--- src/rtl/digit_serial_alu.sv ---
// Digit-serial ALU: walks operands LSB-first, DIGIT bits per clock, through one
// DIGIT-wide adder slice plus a carry flop; result and flags register on exit from DONE.
module digit_serial_alu #(
  parameter int WIDTH = 32,
  parameter int DIGIT = 4
) (
  input  logic             clk,
  input  logic             Rst,
  input  logic             start,
  input  logic [2:0]       OP,
  input  logic [WIDTH-1:0] A,
  input  logic [WIDTH-1:0] B,
  output logic             ready,
  output logic             busy,
  output logic             done,
  output logic [WIDTH-1:0] F,
  output logic             ZF,
  output logic             CF,
  output logic             OF,
  output logic             SF,
  output logic             PF
);

  localparam int NDIG  = WIDTH / DIGIT;
  localparam int CNT_W = $clog2(NDIG + 1);

  localparam logic [2:0] OP_AND  = 3'b000;
  localparam logic [2:0] OP_OR   = 3'b001;
  localparam logic [2:0] OP_XOR  = 3'b010;
  localparam logic [2:0] OP_NOR  = 3'b011;
  localparam logic [2:0] OP_ADD  = 3'b100;
  localparam logic [2:0] OP_SUB  = 3'b101;
  localparam logic [2:0] OP_SLTU = 3'b110;
  localparam logic [2:0] OP_SLT  = 3'b111;

  generate
    if (WIDTH % DIGIT != 0) begin : g_bad_digit
      $error("digit_serial_alu: WIDTH must be a multiple of DIGIT");
    end
  endgenerate

  // SUB, SLTU and SLT all run as A + ~B + 1
  function automatic logic is_sub(input logic [2:0] op);
    return op[2] & (op[1] | op[0]);
  endfunction

  typedef enum logic [1:0] {S_IDLE, S_RUN, S_DONE} state_t;
  state_t state, state_nxt;

  logic [WIDTH-1:0] a_sr, b_sr, res_sr;
  logic [2:0]       op_r;
  logic             carry;
  logic [CNT_W-1:0] cnt;
  logic             c_in_msb, c_out;

  logic [DIGIT-1:0]       a_dig, b_raw, b_dig, res_dig;
  logic [DIGIT:0]         sum;
  logic                   msb_cin;
  logic [WIDTH+DIGIT-1:0] res_cat;
  logic                   last_dig;

  always_ff @(posedge clk) begin
    if (Rst) state <= S_IDLE;
    else     state <= state_nxt;
  end

  always_comb begin
    state_nxt = state;
    ready     = 1'b0;
    busy      = 1'b0;
    case (state)
      S_IDLE: begin
        ready = 1'b1;
        if (start) state_nxt = S_RUN;
      end
      S_RUN: begin
        busy = 1'b1;
        if (last_dig) state_nxt = S_DONE;
      end
      S_DONE:  state_nxt = S_IDLE;
      default: state_nxt = S_IDLE;
    endcase
  end

  assign last_dig = (cnt == CNT_W'(1));
  assign a_dig    = a_sr[DIGIT-1:0];
  assign b_raw    = b_sr[DIGIT-1:0];
  assign b_dig    = is_sub(op_r) ? ~b_raw : b_raw;
  assign sum      = {1'b0, a_dig} + {1'b0, b_dig} + {{DIGIT{1'b0}}, carry};
  // carry into the top bit of the slice recovered from the sum bit itself
  assign msb_cin  = a_dig[DIGIT-1] ^ b_dig[DIGIT-1] ^ sum[DIGIT-1];

  always_comb begin
    res_dig = sum[DIGIT-1:0];
    case (op_r)
      OP_AND:  res_dig = a_dig & b_raw;
      OP_OR:   res_dig = a_dig | b_raw;
      OP_XOR:  res_dig = a_dig ^ b_raw;
      OP_NOR:  res_dig = ~(a_dig | b_raw);
      default: res_dig = sum[DIGIT-1:0];
    endcase
  end

  // concatenate-then-slice keeps the shift legal when DIGIT == WIDTH
  assign res_cat = {res_dig, res_sr};

  always_ff @(posedge clk) begin
    if (state == S_IDLE && start) begin
      a_sr  <= A;
      b_sr  <= B;
      op_r  <= OP;
      carry <= is_sub(OP);
      cnt   <= CNT_W'(NDIG);
    end else if (state == S_RUN) begin
      a_sr   <= a_sr >> DIGIT;
      b_sr   <= b_sr >> DIGIT;
      res_sr <= res_cat[WIDTH+DIGIT-1:DIGIT];
      carry  <= sum[DIGIT];
      cnt    <= cnt - CNT_W'(1);
      if (last_dig) begin
        c_in_msb <= msb_cin;
        c_out    <= sum[DIGIT];
      end
    end
  end

  logic             of_arith, cf_fin, of_fin;
  logic [WIDTH-1:0] f_fin;

  always_comb begin
    of_arith = c_in_msb ^ c_out;
    f_fin    = res_sr;
    cf_fin   = 1'b0;
    of_fin   = 1'b0;
    case (op_r)
      OP_ADD: begin
        cf_fin = c_out;
        of_fin = of_arith;
      end
      OP_SUB: begin
        cf_fin = ~c_out;
        of_fin = of_arith;
      end
      OP_SLTU: f_fin = {{(WIDTH-1){1'b0}}, ~c_out};
      OP_SLT:  f_fin = {{(WIDTH-1){1'b0}}, res_sr[WIDTH-1] ^ of_arith};
      default: f_fin = res_sr;
    endcase
  end

  // result stage: outputs only move on the edge that leaves DONE
  always_ff @(posedge clk) begin
    if (Rst) begin
      done <= 1'b0;
      F    <= '0;
      ZF   <= 1'b0;
      CF   <= 1'b0;
      OF   <= 1'b0;
      SF   <= 1'b0;
      PF   <= 1'b0;
    end else begin
      done <= (state == S_DONE);
      if (state == S_DONE) begin
        F  <= f_fin;
        ZF <= ~|f_fin;
        CF <= cf_fin;
        OF <= of_fin;
        SF <= f_fin[WIDTH-1];
        PF <= ~^f_fin;
      end
    end
  end

endmodule
--- config.mk ---
export PLATFORM = asap7
export DESIGN_NAME = digit_serial_alu
export DESIGN_NICKNAME = d
export VERILOG_FILES = /design/src/rtl/digit_serial_alu.sv
export SDC_FILE = /design/constraint.sdc
export NUM_CORES = 1
export LEC_CHECK = 0
export ABC_AREA = 1
export BUFFER_PORTS_ARGS = -buffer_cell BUFx4_ASAP7_75t_R
export CORE_MARGIN = 1
export CORE_UTILIZATION = 56
export CORNER = BC
export DETAILED_ROUTE_END_ITERATION = 8
export PLACE_DENSITY = 0.8
export REMOVE_ABC_BUFFERS = 1
export SLEW_MARGIN = 10
export SYNTH_ARGS = -nofsm -noshare
export SYNTH_HDL_FRONTEND = slang
export SYNTH_SLANG_ARGS = --single-unit
--- constraint.sdc ---
# times in ps, capacitances in fF
create_clock -name clk -period 830 [get_ports clk]
set_input_delay 41.5 -clock clk [delete_from_list [all_inputs] [get_ports clk]]
set_output_delay 41.5 -clock clk [all_outputs]
set_load 1 [all_outputs]
--- asap7_excerpts/config.mk ---
# Excerpt of asap7/config.mk
# A value set with ?= is a default, which the design's own settings replace.
export DONT_USE_CELLS          = *x1p*_ASAP7* *xp*_ASAP7*
export DONT_USE_CELLS          += SDF* ICG*
export MIN_ROUTING_LAYER       ?= M2
export MIN_CLK_ROUTING_LAYER   ?= M4
export MAX_ROUTING_LAYER       ?= M7
--- asap7_excerpts/tech.lef ---
# Excerpt of asap7/lef/asap7_tech_1x_201209.lef
LAYER M2
  TYPE ROUTING ;
  DIRECTION HORIZONTAL ;
  WIDTH 0.018 ;
  PITCH 0.045 0.036 ;
END M2
LAYER M3
  TYPE ROUTING ;
  DIRECTION VERTICAL ;
  PITCH 0.036 ;
  WIDTH 0.018 ;
END M3
LAYER M4
  TYPE ROUTING ;
  DIRECTION HORIZONTAL ;
  PITCH 0.048 ;
  WIDTH 0.024 ;
END M4
LAYER M5
  TYPE ROUTING ;
  DIRECTION VERTICAL ;
  PITCH 0.048 ;
  WIDTH 0.024 ;
END M5
LAYER M6
  TYPE ROUTING ;
  DIRECTION HORIZONTAL ;
  PITCH 0.064 ;
  WIDTH 0.032 ;
END M6
LAYER M7
  TYPE ROUTING ;
  DIRECTION VERTICAL ;
  PITCH 0.064 ;
  WIDTH 0.032 ;
  TYPE ROUTING ;
  DIRECTION VERTICAL ;
END M7
# Excerpt of asap7/lef/asap7sc7p5t_28_R_1x_220121a.lef
SITE asap7sc7p5t
  CLASS CORE ;
  SIZE 0.054 BY 0.270 ;
END asap7sc7p5t
--- asap7_excerpts/setRC.tcl ---
# Excerpt of asap7/setRC.tcl
# Resistance in kohm and capacitance in fF, per um of wire. Final timing uses extracted values instead.
set_layer_rc -layer M2 -resistance 4.62311E-02 -capacitance 1.84542E-01
set_layer_rc -layer M3 -resistance 3.63251E-02 -capacitance 1.53955E-01
set_layer_rc -layer M4 -resistance 2.03083E-02 -capacitance 1.89434E-01
set_layer_rc -layer M5 -resistance 1.93005E-02 -capacitance 1.71593E-01
set_layer_rc -layer M6 -resistance 1.18619E-02 -capacitance 1.76146E-01
set_layer_rc -layer M7 -resistance 1.25311E-02 -capacitance 1.47030E-01
set_wire_rc -signal -resistance 3.23151E-02 -capacitance 1.73323E-01
set_wire_rc -clock -resistance 5.13971E-02 -capacitance 1.44549E-01
--- asap7_excerpts/cells.lib ---
/* Excerpt of the cell library that the flow read, with its values unchanged. Cells: for some kinds
   of gate, the type with the most instances after synthesis (run 1). It also covers part of the
   worst setup path after synthesis (run 1). Delay tables are given for some arcs of that path. Of
   an arc's conditions, only those that set its delay on the path are kept. All files have the units
   and conditions of the first. Other cells, attributes and tables are omitted. */
/* asap7/lib/NLDM/asap7sc7p5t_AO_RVT_FF_nldm_211120.lib.gz */
library (asap7sc7p5t_AO_RVT_FF_nldm_211120) {
  delay_model : table_lookup;
  capacitive_load_unit (1,ff);
  leakage_power_unit : "1pW";
  time_unit : "1ps";
  voltage_unit : "1V";
  nom_temperature : 0;
  nom_voltage : 0.77;
  operating_conditions (PVT_0P77V_0C) {
    process : 1;
    temperature : 0;
    voltage : 0.77;
  }
  cell (AO21x1_ASAP7_75t_R) {
    area : 0.08748;
    leakage_power () {
      value : 82.0151;
    }
    pin (Y) {
      direction : output;
      function : "(A1 * A2) + (B)";
    }
    pin (A1) {
      direction : input;
      capacitance : 0.620008;
      rise_capacitance : 0.620008;
      fall_capacitance : 0.611597;
    }
    pin (A2) {
      direction : input;
      capacitance : 0.634173;
      rise_capacitance : 0.634173;
      fall_capacitance : 0.634001;
    }
    pin (B) {
      direction : input;
      capacitance : 0.634463;
      rise_capacitance : 0.626818;
      fall_capacitance : 0.634463;
    }
  }
}
/* asap7/lib/NLDM/asap7sc7p5t_INVBUF_RVT_FF_nldm_220122.lib.gz */
library (asap7sc7p5t_INVBUF_RVT_FF_nldm_211120) {
  cell (INVx1_ASAP7_75t_R) {
    area : 0.04374;
    leakage_power () {
      value : 32.6162;
    }
    pin (Y) {
      direction : output;
      function : "!A";
    }
    pin (A) {
      direction : input;
      capacitance : 0.683716;
      rise_capacitance : 0.683678;
      fall_capacitance : 0.683716;
    }
  }
}
/* asap7/lib/NLDM/asap7sc7p5t_OA_RVT_FF_nldm_211120.lib.gz */
library (asap7sc7p5t_OA_RVT_FF_nldm_211120) {
  lu_table_template (delay_template_7x7_x1) {
    variable_1 : input_net_transition;
    variable_2 : total_output_net_capacitance;
  }
  cell (OAI21x1_ASAP7_75t_R) {
    area : 0.11664;
    pin (Y) {
      direction : output;
      function : "(!A1 * !A2) + (!B)";
      timing () {
        related_pin : "A2";
        timing_sense : negative_unate;
        timing_type : combinational;
        cell_fall (delay_template_7x7_x1) {
          index_1 ("5, 10, 20, 40, 80, 160, 320");
          index_2 ("0.72, 1.44, 2.88, 5.76, 11.52, 23.04, 46.08");
          values ( \
            "6.1407, 7.62529, 10.5357, 16.291, 27.7669, 50.6991, 96.5487", \
            "7.03989, 8.62288, 11.5487, 17.3292, 28.7951, 51.7664, 97.5718", \
            "8.36556, 10.1542, 13.3661, 19.3591, 30.8321, 53.7934, 99.5353", \
            "10.1684, 12.3779, 16.1787, 22.8269, 34.9538, 57.8568, 103.512", \
            "12.2802, 15.118, 19.957, 28.0669, 41.8763, 65.9036, 111.606", \
            "14.4928, 18.3007, 24.6923, 35.2034, 52.0272, 79.6169, 127.832", \
            "16.2646, 21.3055, 29.7408, 43.5864, 65.4117, 99.0525, 155.253" \
          );
        }
      }
    }
    pin (A1) {
      direction : input;
      capacitance : 1.23921;
      rise_capacitance : 1.23921;
      fall_capacitance : 1.22492;
    }
    pin (A2) {
      direction : input;
      capacitance : 1.07892;
      rise_capacitance : 1.07761;
      fall_capacitance : 1.07892;
    }
    pin (B) {
      direction : input;
      capacitance : 1.37889;
      rise_capacitance : 1.37827;
      fall_capacitance : 1.37889;
    }
  }
}
/* asap7/lib/NLDM/asap7sc7p5t_SIMPLE_RVT_FF_nldm_211120.lib.gz */
library (asap7sc7p5t_SIMPLE_RVT_FF_nldm_250407) {
  lu_table_template (delay_template_7x7) {
    variable_1 : input_net_transition;
    variable_2 : total_output_net_capacitance;
  }
  cell (AND2x2_ASAP7_75t_R) {
    area : 0.08748;
    cell_leakage_power : 91.3895;
    leakage_power () {
      value : 91.3895;
    }
    pin (Y) {
      direction : output;
      function : "(A * B)";
    }
    pin (A) {
      direction : input;
      capacitance : 0.565527;
      rise_capacitance : 0.565527;
      fall_capacitance : 0.554236;
    }
    pin (B) {
      direction : input;
      capacitance : 0.577011;
      rise_capacitance : 0.576139;
      fall_capacitance : 0.577011;
    }
  }
  cell (FAx1_ASAP7_75t_R) {
    area : 0.20412;
    pin (CON) {
      direction : output;
      function : "(!A * !B) + (!A * !CI) + (!B * !CI)";
      timing () {
        related_pin : "CI";
        timing_sense : negative_unate;
        timing_type : combinational;
        when : "(A * !B)";
        cell_fall (delay_template_7x7) {
          index_1 ("5, 10, 20, 40, 80, 160, 320");
          index_2 ("0.72, 1.44, 2.88, 5.76, 11.52, 23.04, 46.08");
          values ( \
            "10.9892, 14.0294, 19.9788, 31.7355, 55.1373, 101.879, 195.346", \
            "12.4386, 15.5025, 21.48, 33.2613, 56.6808, 103.44, 196.913", \
            "15.3452, 18.5059, 24.4997, 36.3204, 59.7828, 106.553, 200.036", \
            "19.2568, 23.4233, 30.4684, 42.4802, 65.9482, 112.765, 206.252", \
            "24.2047, 29.6151, 38.8998, 53.9053, 78.3794, 125.249, 218.742", \
            "30.1801, 37.2975, 49.3791, 69.267, 100.411, 150.234, 243.798", \
            "37.2115, 46.3424, 62.2412, 88.3059, 129.615, 193.806, 293.949" \
          );
        }
      }
    }
    pin (SN) {
      direction : output;
      function : "(A * B * !CI) + (A * !B * CI) + (!A * B * CI) + (!A * !B * !CI)";
    }
    pin (A) {
      direction : input;
      capacitance : 2.04328;
      rise_capacitance : 2.04328;
      fall_capacitance : 2.0414;
    }
    pin (B) {
      direction : input;
      capacitance : 2.24198;
      rise_capacitance : 2.23871;
      fall_capacitance : 2.24198;
    }
    pin (CI) {
      direction : input;
      capacitance : 1.65129;
      rise_capacitance : 1.64904;
      fall_capacitance : 1.65129;
    }
  }
  cell (NOR2x1_ASAP7_75t_R) {
    area : 0.08748;
    cell_leakage_power : 45.8729;
    leakage_power () {
      value : 45.8729;
    }
    pin (Y) {
      direction : output;
      function : "(!A * !B)";
    }
    pin (A) {
      direction : input;
      capacitance : 1.08944;
      rise_capacitance : 1.05275;
      fall_capacitance : 1.08944;
    }
    pin (B) {
      direction : input;
      capacitance : 1.10419;
      rise_capacitance : 1.10419;
      fall_capacitance : 1.10223;
    }
  }
}
/* asap7/lib/NLDM/asap7sc7p5t_SEQ_RVT_FF_nldm_220123.lib */
library (asap7sc7p5t_SEQ_RVT_FF_nldm_220123) {
  cell (DFFHQNx1_ASAP7_75t_R) {
    area : 0.2916;
    leakage_power () {
      value : 150.698;
    }
    pin (QN) {
      direction : output;
      function : "IQN";
    }
    pin (CLK) {
      direction : input;
      capacitance : 0.52201;
      rise_capacitance : 0.517449;
      fall_capacitance : 0.52201;
    }
    pin (D) {
      direction : input;
      capacitance : 0.62135;
      rise_capacitance : 0.62135;
      fall_capacitance : 0.619256;
    }
    ff (IQN,IQNN) {
      clocked_on : "CLK";
      next_state : "!D";
    }
  }
}
* Use of the excerpt's cells after synthesis (run 1)
** Instances and area
- DFFHQNx1 :: number 145, total area 42.282 sq um
- INVx1 :: number 140, total area 6.124 sq um
- AO21x1 :: number 72, total area 6.299 sq um
- AND2x2 :: number 69, total area 6.036 sq um
- NOR2x1 :: number 53, total area 4.636 sq um
- OAI21x1 :: number 16, total area 1.866 sq um
- FAx1 :: number 3, total area 0.612 sq um
- types not in the excerpt (27) :: number 265, total area 31.318 sq um
- all cells :: number 763, total area 99.173 sq um

* Slew, load and delay along the worst setup path after synthesis (run 1)
Ideal clock, no wire load.
** Start of the path
- Kind :: flip-flop to flip-flop
- Clock arrival at the launching flip-flop :: 0.0 ps
** Arc by arc
- DFFHQNx1 :: arc CLK to QN, transitions rise to fall, input slew 0.0 ps, fanout 3, output load 4.13 fF, cell delay 43.9 ps, output arrival 43.9 ps
- BUFx6f :: arc A to Y, transitions fall to fall, input slew 30.6 ps, fanout 10, output load 12.34 fF, cell delay 23.6 ps, output arrival 67.5 ps
- INVx2 :: arc A to Y, transitions fall to rise, input slew 14.5 ps, fanout 7, output load 5.18 fF, cell delay 13.1 ps, output arrival 80.6 ps
- OA21x2 :: arc B to Y, transitions rise to rise, input slew 18.3 ps, fanout 4, output load 3.67 fF, cell delay 22.4 ps, output arrival 102.9 ps
- XOR2x2 :: arc A to Y, transitions rise to rise, input slew 15.5 ps, fanout 1, output load 1.65 fF, cell delay 26.8 ps, output arrival 129.7 ps
- FAx1 :: arc CI to CON, transitions rise to fall, input slew 9.8 ps, fanout 1, output load 0.68 fF, cell delay 12.2 ps, output arrival 141.9 ps
- INVx1 :: arc A to Y, transitions fall to rise, input slew 20.6 ps, fanout 2, output load 3.31 fF, cell delay 17.4 ps, output arrival 159.3 ps
- MAJx2 :: arc C to Y, transitions rise to rise, input slew 23.8 ps, fanout 1, output load 1.08 fF, cell delay 20.1 ps, output arrival 179.4 ps
- OAI21x1 :: arc A2 to Y, transitions rise to fall, input slew 8.6 ps, fanout 2, output load 3.33 fF, cell delay 12.2 ps, output arrival 191.6 ps
- FAx1 :: arc B to CON, transitions fall to rise, input slew 21.7 ps, fanout 2, output load 1.25 fF, cell delay 22.6 ps, output arrival 214.2 ps
- FAx1 :: arc CON to SN, transitions rise to fall, input slew 33.0 ps, fanout 1, output load 0.44 fF, cell delay 11.4 ps, output arrival 225.6 ps
- AO32x1 :: arc B2 to Y, transitions fall to fall, input slew 20.8 ps, fanout 1, output load 0.66 fF, cell delay 25.5 ps, output arrival 251.2 ps
- OR4x1 :: arc A to Y, transitions fall to fall, input slew 8.6 ps, fanout 1, output load 0.63 fF, cell delay 22.1 ps, output arrival 273.2 ps
- OA21x2 :: arc B to Y, transitions fall to fall, input slew 10.2 ps, fanout 1, output load 0.62 fF, cell delay 13.0 ps, output arrival 286.3 ps
** At the end point
- Arrival time :: 286.3 ps
- Data required time :: 822.8 ps
- Path slack :: 536.5 ps

==> flow_summary.rst, run 1 <==
.. list-table::
   :header-rows: 1

   * - Metric
     - Value
   * - Count of buffers inserted at the top-level ports
     - 109
   * - Internal reg-to-reg setup slack
     - between 400 and 500 ps
   * - Vertical die dimension
     - about 15 µm
   * - Final net count
     - 984
   * - Detailed-route wire length per cell
     - 1.87 µm
   * - Share of the clock period used by the worst path
     - 43.5%
   * - Number of standard cells in the final layout excluding fillers
     - 1,020
   * - Area of the die
     - 234 µm²
   * - First drt pass iteration count
     - 4
   * - Post-detailed-route via-to-cell ratio
     - a little under 7
   * - Synth warn
     - 1
   * - DR DRC count
     - 0
   * - Cell area after layout
     - approximately 120 µm²
   * - Commonest register cell after synthesis
     - DFFHQNx1_ASAP7_75t_R
   * - Starting Density
     - 57.8%
   * - Placed cell areas
     - roughly 110 µm²
   * - CTS clk-pin slew, worst paths
     - 12 ps
   * - Core area
     - 171 µm²
   * - Critical path class
     - flop to flop
   * - Final-report setup violation count
     - 0
   * - Worst setup path end
     - res_sr[31]
   * - Setup skew after layout
     - roughly 3.8 ps
   * - Min-Delay Path Class
     - input port to flop
   * - CTS tree
     - done
   * - RSZ-0062 raised after global routing
     - false
   * - Final count of pins violating max slew
     - 0
   * - Fmax
     - ~2.8 GHz
   * - Gate count of the mapped netlist
     - 763
   * - Required time worst endpoint
     - ~890 ps
   * - Routability congestion estimate from global placement
     - 0.571
   * - FF-to-FF path depth
     - 11
   * - Pin slew with the least headroom to its limit
     - 194 ps
   * - Final wirelength
     - around 1.9 mm
   * - Arrival @ worst endpoint
     - 419 ps
   * - Critical path capture point type
     - flop
   * - Post-CTS Resized
     - 0
   * - Root buffer selected by CTS
     - BUFx4_ASAP7_75t_R
   * - Number of clock buffers inserted by TritonCTS
     - 17
   * - FF-to-FF End
     - res_sr[31]
   * - Post-Route Setup TNS
     - 0 ps
   * - Top cell type by total area after synthesis
     - DFFHQNx1_ASAP7_75t_R
   * - Number of levels in the clock H-tree
     - 4
   * - Critical Path Source
     - op_r[2]
   * - Share of cells above drive strength 1
     - 37.2%
   * - # clock sinks
     - roughly 150
   * - Critical Path Fanout Max
     - 21
   * - Minimum hold slack
     - 2.57 ps
   * - Synth Cell Area
     - 99.2 µm²
   * - Wire length of the first global-routing pass
     - 2.99 mm
   * - Number of global-route vias before repair
     - 6,479
   * - Total Power
     - 1.25 mW
   * - Post-CTS setup buffer count
     - 0
   * - Fraction of post-synthesis cell area in the top cell type by area
     - roughly 43%
   * - P&R area growth vs syn
     - 22.1%
   * - Final Hold Violating Endpoints
     - 0
   * - Relative slew slack
     - about two fifths
   * - Sum of overflow across all layers after global routing
     - 0
   * - Iteration-0 DRC Markers
     - 160
   * - Instance count after placement with tap cells included
     - 927
   * - Clock Tree Buf Depth
     - 2
   * - Number of inserted diodes
     - 0
   * - Leakage power of the design
     - 75.9 nW
   * - Most frequent cells after synthesis
     - 145 x DFFHQNx1_ASAP7_75t_R, 140 x INVx1_ASAP7_75t_R, 72 x AO21x1_ASAP7_75t_R
   * - Most frequently used cell type in the post-synthesis netlist
     - DFFHQNx1_ASAP7_75t_R
   * - R2r startpoint
     - op_r[2]
   * - PD cells
     - 10,300 nW/µm²
   * - Synth unique cells
     - 34
   * - Overall global routing resource usage
     - between 9 and 10%
   * - Worst setup SP type
     - flop
   * - Top area cells in the synthesized netlist
     - DFFHQNx1_ASAP7_75t_R 43%, AO221x1_ASAP7_75t_R 8.2%, AO21x1_ASAP7_75t_R 6.4%
   * - Max IR drop VDD
     - between 3000 and 4000 µV
   * - Result of the run
     - finished clean
   * - Post-DP HPWL
     - approximately 1.4 mm
   * - Rows
     - 48
   * - Pin count of the biggest net entering global routing
     - 68
   * - Number of antenna-violating nets in the routed design
     - 0
   * - Max cap viols
     - 0
   * - Die span in x
     - around 15 µm
   * - Top Ports
     - 110
   * - Worst skew pair latency
     - 61 ps
   * - Synthesized area divided by synthesized cell count
     - 0.130 µm²
   * - Number of flip-flops and latches in the synthesized netlist
     - 145
   * - Total vias in the final route
     - 7,085
   * - Seq/Total Area, Yosys
     - 42.6%
   * - Time the final worst path needs with I/O delays and setup
     - between 300 and 400 ps
   * - Share of synthesized flip-flops with an asynchronous set or reset
     - 0%
per-stage QoR:
step,utilization [%],setup slack (ps)
4_1_cts,68.7,472
6_report,70.6,469
3_3_place_gp,63.9,473
2_1_floorplan,-,288
5_1_grt,70.6,456
3_5_place_dp,63.9,468
worst max-delay path: stages, from the launching register on:
cell	delay, ps
DFFHQNx1_ASAP7_75t_R	105
INVx2_ASAP7_75t_R	31
OA21x2_ASAP7_75t_R	27
XOR2x2_ASAP7_75t_R	28
FAx1_ASAP7_75t_R	12
INVx1_ASAP7_75t_R	18
MAJx2_ASAP7_75t_R	20
OAI21x1_ASAP7_75t_R	12
FAx1_ASAP7_75t_R	36
AO32x1_ASAP7_75t_R	27
OR4x1_ASAP7_75t_R	23
OA21x2_ASAP7_75t_R	14
flip-flops by register name (all words and copies together), names as in the netlist:
signal and flops:
CF 1, F 32, OF 1, PF 1, ZF 1, a_sr 32, b_sr 32, c_in_msb 1
c_out 1, carry 1, cnt 4, done 1, op_r 3, res_sr 32, state 2
worst min path at each step:
stage                     slack, ps  cells after the start   start       end
after floorplan                  36                      1     Rst        CF
after global placement           39                      1  cnt[3]    cnt[3]
after detailed placement         40                      1  cnt[3]    cnt[3]
after CTS                      0.02                      2   A[23]  a_sr[23]
final                             3                      2    B[1]   b_sr[1]
after global routing           0.06                      2    B[1]   b_sr[1]
kinds of logic after synthesis:
group,Yosys count,synth area share [%]
adders and majority gates,4,0.750
AOI/OAI and AO/OA,227,25.9
DFF,145,42.6
and+or+nand+nor,170,15.5
xor gates and xnor gates,30,4.97
buffers and inverters,187,10.2
cell type report:
cell class / instances / area (µm²)
sequential: 145 / 42.3
timing repair buffer: 173 / 15.8
multi-input combinational: 431 / 46.8
inverter: 143 / 6.30
tap: 96 / 2.80
fill: 772 / 50.4
clock inverter: 4 / 0.408
clock buffer: 28 / 6.63
report_power, final:
| group | switching, mW | internal, mW |
|---|---|---|
| Clock | 0.110 | 0.232 |
| Combinational | 0.251 | 0.241 |
| Sequential | 0.0483 | 0.369 |
layout by cell type (no fill, tap or decap), types with 2 or more instances in the layout:
cell                  instances
OAI21x1_ASAP7_75t_R          16
BUFx4_ASAP7_75t_R           110
AO221x1_ASAP7_75t_R          56
XOR2x1_ASAP7_75t_R            7
XOR2x2_ASAP7_75t_R           16
AND5x1_ASAP7_75t_R            4
AND2x2_ASAP7_75t_R           69
XNOR2x2_ASAP7_75t_R           6
OR5x1_ASAP7_75t_R             2
INVx1_ASAP7_75t_R           140
NAND2x1_ASAP7_75t_R          17
AOI21x1_ASAP7_75t_R          30
INVx2_ASAP7_75t_R             3
BUFx12_ASAP7_75t_R            4
OA211x2_ASAP7_75t_R          11
OR4x1_ASAP7_75t_R             4
FAx1_ASAP7_75t_R              3
NOR2x2_ASAP7_75t_R            2
BUFx10_ASAP7_75t_R           16
OA21x2_ASAP7_75t_R           29
NAND3x1_ASAP7_75t_R           3
INVx6_ASAP7_75t_R             2
BUFx24_ASAP7_75t_R            5
AO32x1_ASAP7_75t_R           10
BUFx3_ASAP7_75t_R             3
BUFx2_ASAP7_75t_R            63
AO21x1_ASAP7_75t_R           72
DFFHQNx1_ASAP7_75t_R        145
NOR2x1_ASAP7_75t_R           52
AND3x1_ASAP7_75t_R           15
timing repair:
action | 4_1_cts | 5_1_grt
hold endpoints to repair | 17 | 44
setup endpoints to repair | 0 | 0
hold buffers | 17 | 44
routing by layer:
metal	wire [µm]	track usage, %
M2	693	20.5
M4	191	4.21
M6	0	0
M3	961	20.2
M5	60	3.10
M7	0	0
No activity file was read; power rests on OpenSTA's default activity.
==> run 2: changes to the inputs <==
--- a/config.mk
+++ b/config.mk
@@ -8,10 +8,10 @@
 export ABC_AREA = 1
 export BUFFER_PORTS_ARGS = -buffer_cell BUFx4_ASAP7_75t_R
 export CORE_MARGIN = 1
-export CORE_UTILIZATION = 56
+export CORE_UTILIZATION = 52
 export CORNER = BC
 export DETAILED_ROUTE_END_ITERATION = 8
-export PLACE_DENSITY = 0.8
+export PLACE_DENSITY = 0.78
 export REMOVE_ABC_BUFFERS = 1
 export SLEW_MARGIN = 10
 export SYNTH_ARGS = -nofsm -noshare
==> constraint.sdc (replaced) <==
# times in ps, capacitances in fF
create_clock -name clk -period 290 [get_ports clk]
set_input_delay 14.5 -clock clk [delete_from_list [all_inputs] [get_ports clk]]
set_output_delay 14.5 -clock clk [all_outputs]
set_load 1 [all_outputs]
==> run 2 against run 1 <==
Against the previous run: clock power grew 140%; combinational power grew to 3.2 times the previous value; die area grew 6.7%; via count grew 11%; highest routed layer unchanged.
==> flow_summary.rst, run 2 (synthesis gave the netlist of run 1 again) <==
.. list-table::
   :header-rows: 1

   * - Metric
     - Value
   * - Leakage power of the design
     - 81.8 nW (+7.8%)
   * - P&R area growth vs syn
     - 32.9%
   * - Total Power
     - 3.56 mW (+180%)
   * - Most common cell after layout, fill and taps aside
     - BUFx2_ASAP7_75t_R
   * - Worst setup SP type
     - flop
   * - Max IR drop VDD
     - 8510 µV (+170%)
   * - Vertical die dimension
     - 15.8 µm (+3.3%)
   * - Reported net switching power
     - 1.24 mW (+200%)
   * - Number of standard cells in the final layout excluding fillers
     - 1,179 (+16%)
   * - Wire length of the first global-routing pass
     - 3.64 mm (+22%)
   * - First drt pass iteration count
     - 4 (unchanged)
   * - PD cells
     - 27,000 nW/µm² (+160%)
   * - Routability congestion estimate from global placement
     - 0.568 (-0.51%)
   * - Top Ports
     - 110 (unchanged)
   * - Critical Path Fanout Max
     - 23 (+9.5%)
   * - Post-DP HPWL
     - 1.42 mm (+4.1%)
   * - Number of inserted diodes
     - 0 (unchanged)
   * - Sequential share of power
     - 33.1% (-0.2 points)
   * - Post-CTS Resized
     - 0 (unchanged)
   * - Final Hold Violating Endpoints
     - 0 (unchanged)
   * - Area of the die
     - 250 µm² (+6.7%)
   * - Minimum hold slack
     - 3.40 ps (+0.825 ps)
   * - Number of clock buffers inserted by TritonCTS
     - 17 (unchanged)
   * - Pin count of the biggest net entering global routing
     - 68 (unchanged)
   * - Number of levels in the clock H-tree
     - 4 (unchanged)
   * - Final net count
     - 1,139 (+16%)
   * - Rows
     - 50 (+4.2%)
   * - Min-Delay Path Class
     - input port to flop
   * - Placed cell areas
     - 111 µm² (+1.2%)
   * - Relative slew slack
     - 63.1% (+24 points)
   * - Cell area after layout
     - 132 µm² (+8.9%)
   * - Share of cells above drive strength 1
     - 46.2% (+9.0 points)
   * - CTS clk-pin slew, worst paths
     - 14 ps (+2 ps)
   * - Post-detailed-route via-to-cell ratio
     - 6.70 (-3.6%)
   * - Internal power consumption
     - 2.33 mW (+180%)
   * - Root buffer selected by CTS
     - BUFx4_ASAP7_75t_R
   * - Starting Density
     - 53.3% (-4.5 points)
   * - Pin slew with the least headroom to its limit
     - 118 ps (-76.1 ps)
   * - Time the final worst path needs with I/O delays and setup
     - 277 ps (-84.5 ps)
   * - # clock sinks
     - 145 (unchanged)
   * - Series of cell instances along the critical path
     - BUFx3 -> NOR2x2 -> BUFx6f -> INVx2 -> NOR2x1 -> AO21x1 -> INVx1 -> NOR2x1 -> XOR2x2 -> XNOR2x1 -> INVx1 -> AOI21x1 -> AOI21x1
   * - Detailed-route wire length per cell
     - 1.92 µm (+2.9%)
   * - Number of antenna-violating nets in the routed design
     - 0 (unchanged)
   * - Final count of pins violating max slew
     - 0 (unchanged)
   * - Setup skew after layout
     - 3.53 ps (-0.246 ps)
   * - Arrival @ worst endpoint
     - 329 ps (-90 ps)
   * - Clock Tree Buf Depth
     - 2 (unchanged)
   * - Overall global routing resource usage
     - 11.2% (+1.3 points)
   * - Most frequent cells in the layout
     - 205 x BUFx2_ASAP7_75t_R, 145 x DFFHQNx1_ASAP7_75t_R, 140 x INVx1_ASAP7_75t_R
   * - Instance count after placement with tap cells included
     - 943 (+1.7%)
   * - Combinational fraction of design power
     - 43.5% (+4.2 points)
   * - DR DRC count
     - 0 (unchanged)
   * - Final wirelength
     - 2.27 mm (+19%)
   * - Core area
     - 186 µm² (+8.4%)
   * - Final-report setup violation count
     - 0 (unchanged)
   * - RSZ-0062 raised after global routing
     - false
   * - Total vias in the final route
     - 7,896 (+11%)
   * - Crit-path max cell delay
     - 42 ps (-63 ps)
   * - Result of the run
     - finished clean
   * - Max cap viols
     - 0 (unchanged)
   * - Count of buffers inserted at the top-level ports
     - 109 (unchanged)
   * - Slowest stage cell on the critical path
     - DFFHQNx1_ASAP7_75t_R
   * - CTS tree
     - done
   * - Switching Share
     - 34.7% (+2.0 points)
   * - Share of the clock period used by the worst path
     - 95.4% (+52 points)
   * - Number of global-route vias before repair
     - 7,792 (+20%)
   * - Fmax
     - 3.62 GHz (+31%)
   * - Worst skew pair latency
     - 62 ps (about the same)
   * - Critical path class
     - flop to flop
   * - Fraction of power consumed by the clock network
     - 23.4% (-4.0 points)
   * - Required time worst endpoint
     - 342 ps (-546 ps)
   * - Iteration-0 DRC Markers
     - 253 (+58%)
   * - Die span in x
     - 15.8 µm (+3.3%)
   * - Critical path capture point type
     - flop
   * - Sum of overflow across all layers after global routing
     - 0 (unchanged)
   * - Post-Route Setup TNS
     - 0 ps (unchanged)
## run 2: area by class of cell
cell class	instances	area, µm²
Clock buffer	21	4.75
Sequential cell	145	42.3
Clock inverter	11	1.27
Tap cell	100	2.92
Fill cell	714	54.1
Timing Repair Buffer	328	27.5
Multi-Input combinational cell	431	46.8
Inverter	143	6.30
## run 2: worst paths after layout
kind / from / to / slack, ps / depth (start not counted)
setup / recovery: op_r[2] / PF / 13 / 13
hold / removal: start / b_sr[29] / 3 / 4
setup reg to reg: op_r[2] / PF / 13 / 13
hold reg to reg: cnt[3] / cnt[3] / 40 / 1
## run 2: critical path, delay by kind of cell (launching register included)
family	cells	cell delay [ps]
compound gates	3	36
xor+xnor	2	43
buf+inv	5	97
flops	1	42
simple gates	3	42
## run 2: repair_timing
action / in CTS / in global routing
hold buffers: 197 / 7
setup endpoints to repair: 0 / 0
setup buffers: 0 / 0
endpoints found under the hold margin: 84 / 10
## run 2: stage by stage
step | util [%] | setup WS [ps]
after floorplan | - | -252
after detailed placement | 59.7 | 14.9
after global placement | 59.7 | 21.1
after CTS | 70.6 | 15.6
final | 70.9 | 13.4
after global routing | 70.9 | 2.93
## run 2: power groups by stage
stage	logic [mW]	clock network (mW)	registers [mW]
5_1_grt	1.60	0.861	1.19
3_3_place_gp	1.37	0	1.20
3_5_place_dp	1.40	0	1.20
4_1_cts	1.52	0.837	1.18
6_report	1.55	0.833	1.18
2_1_floorplan	1.25	0	1.20
## run 2: per-layer routing
| metal | vias up | wire length, µm | global-route usage (%) |
|---|---|---|---|
| M1 | 3119 | - | - |
| M2 | 4168 | 769 | 22.6 |
| M3 | 539 | 1220 | 25.2 |
| M4 | 70 | 224 | 3.21 |
| M5 | 0 | 54 | 2.83 |
| M6 | 0 | 0 | 0 |
| M7 | - | 0 | 0 |
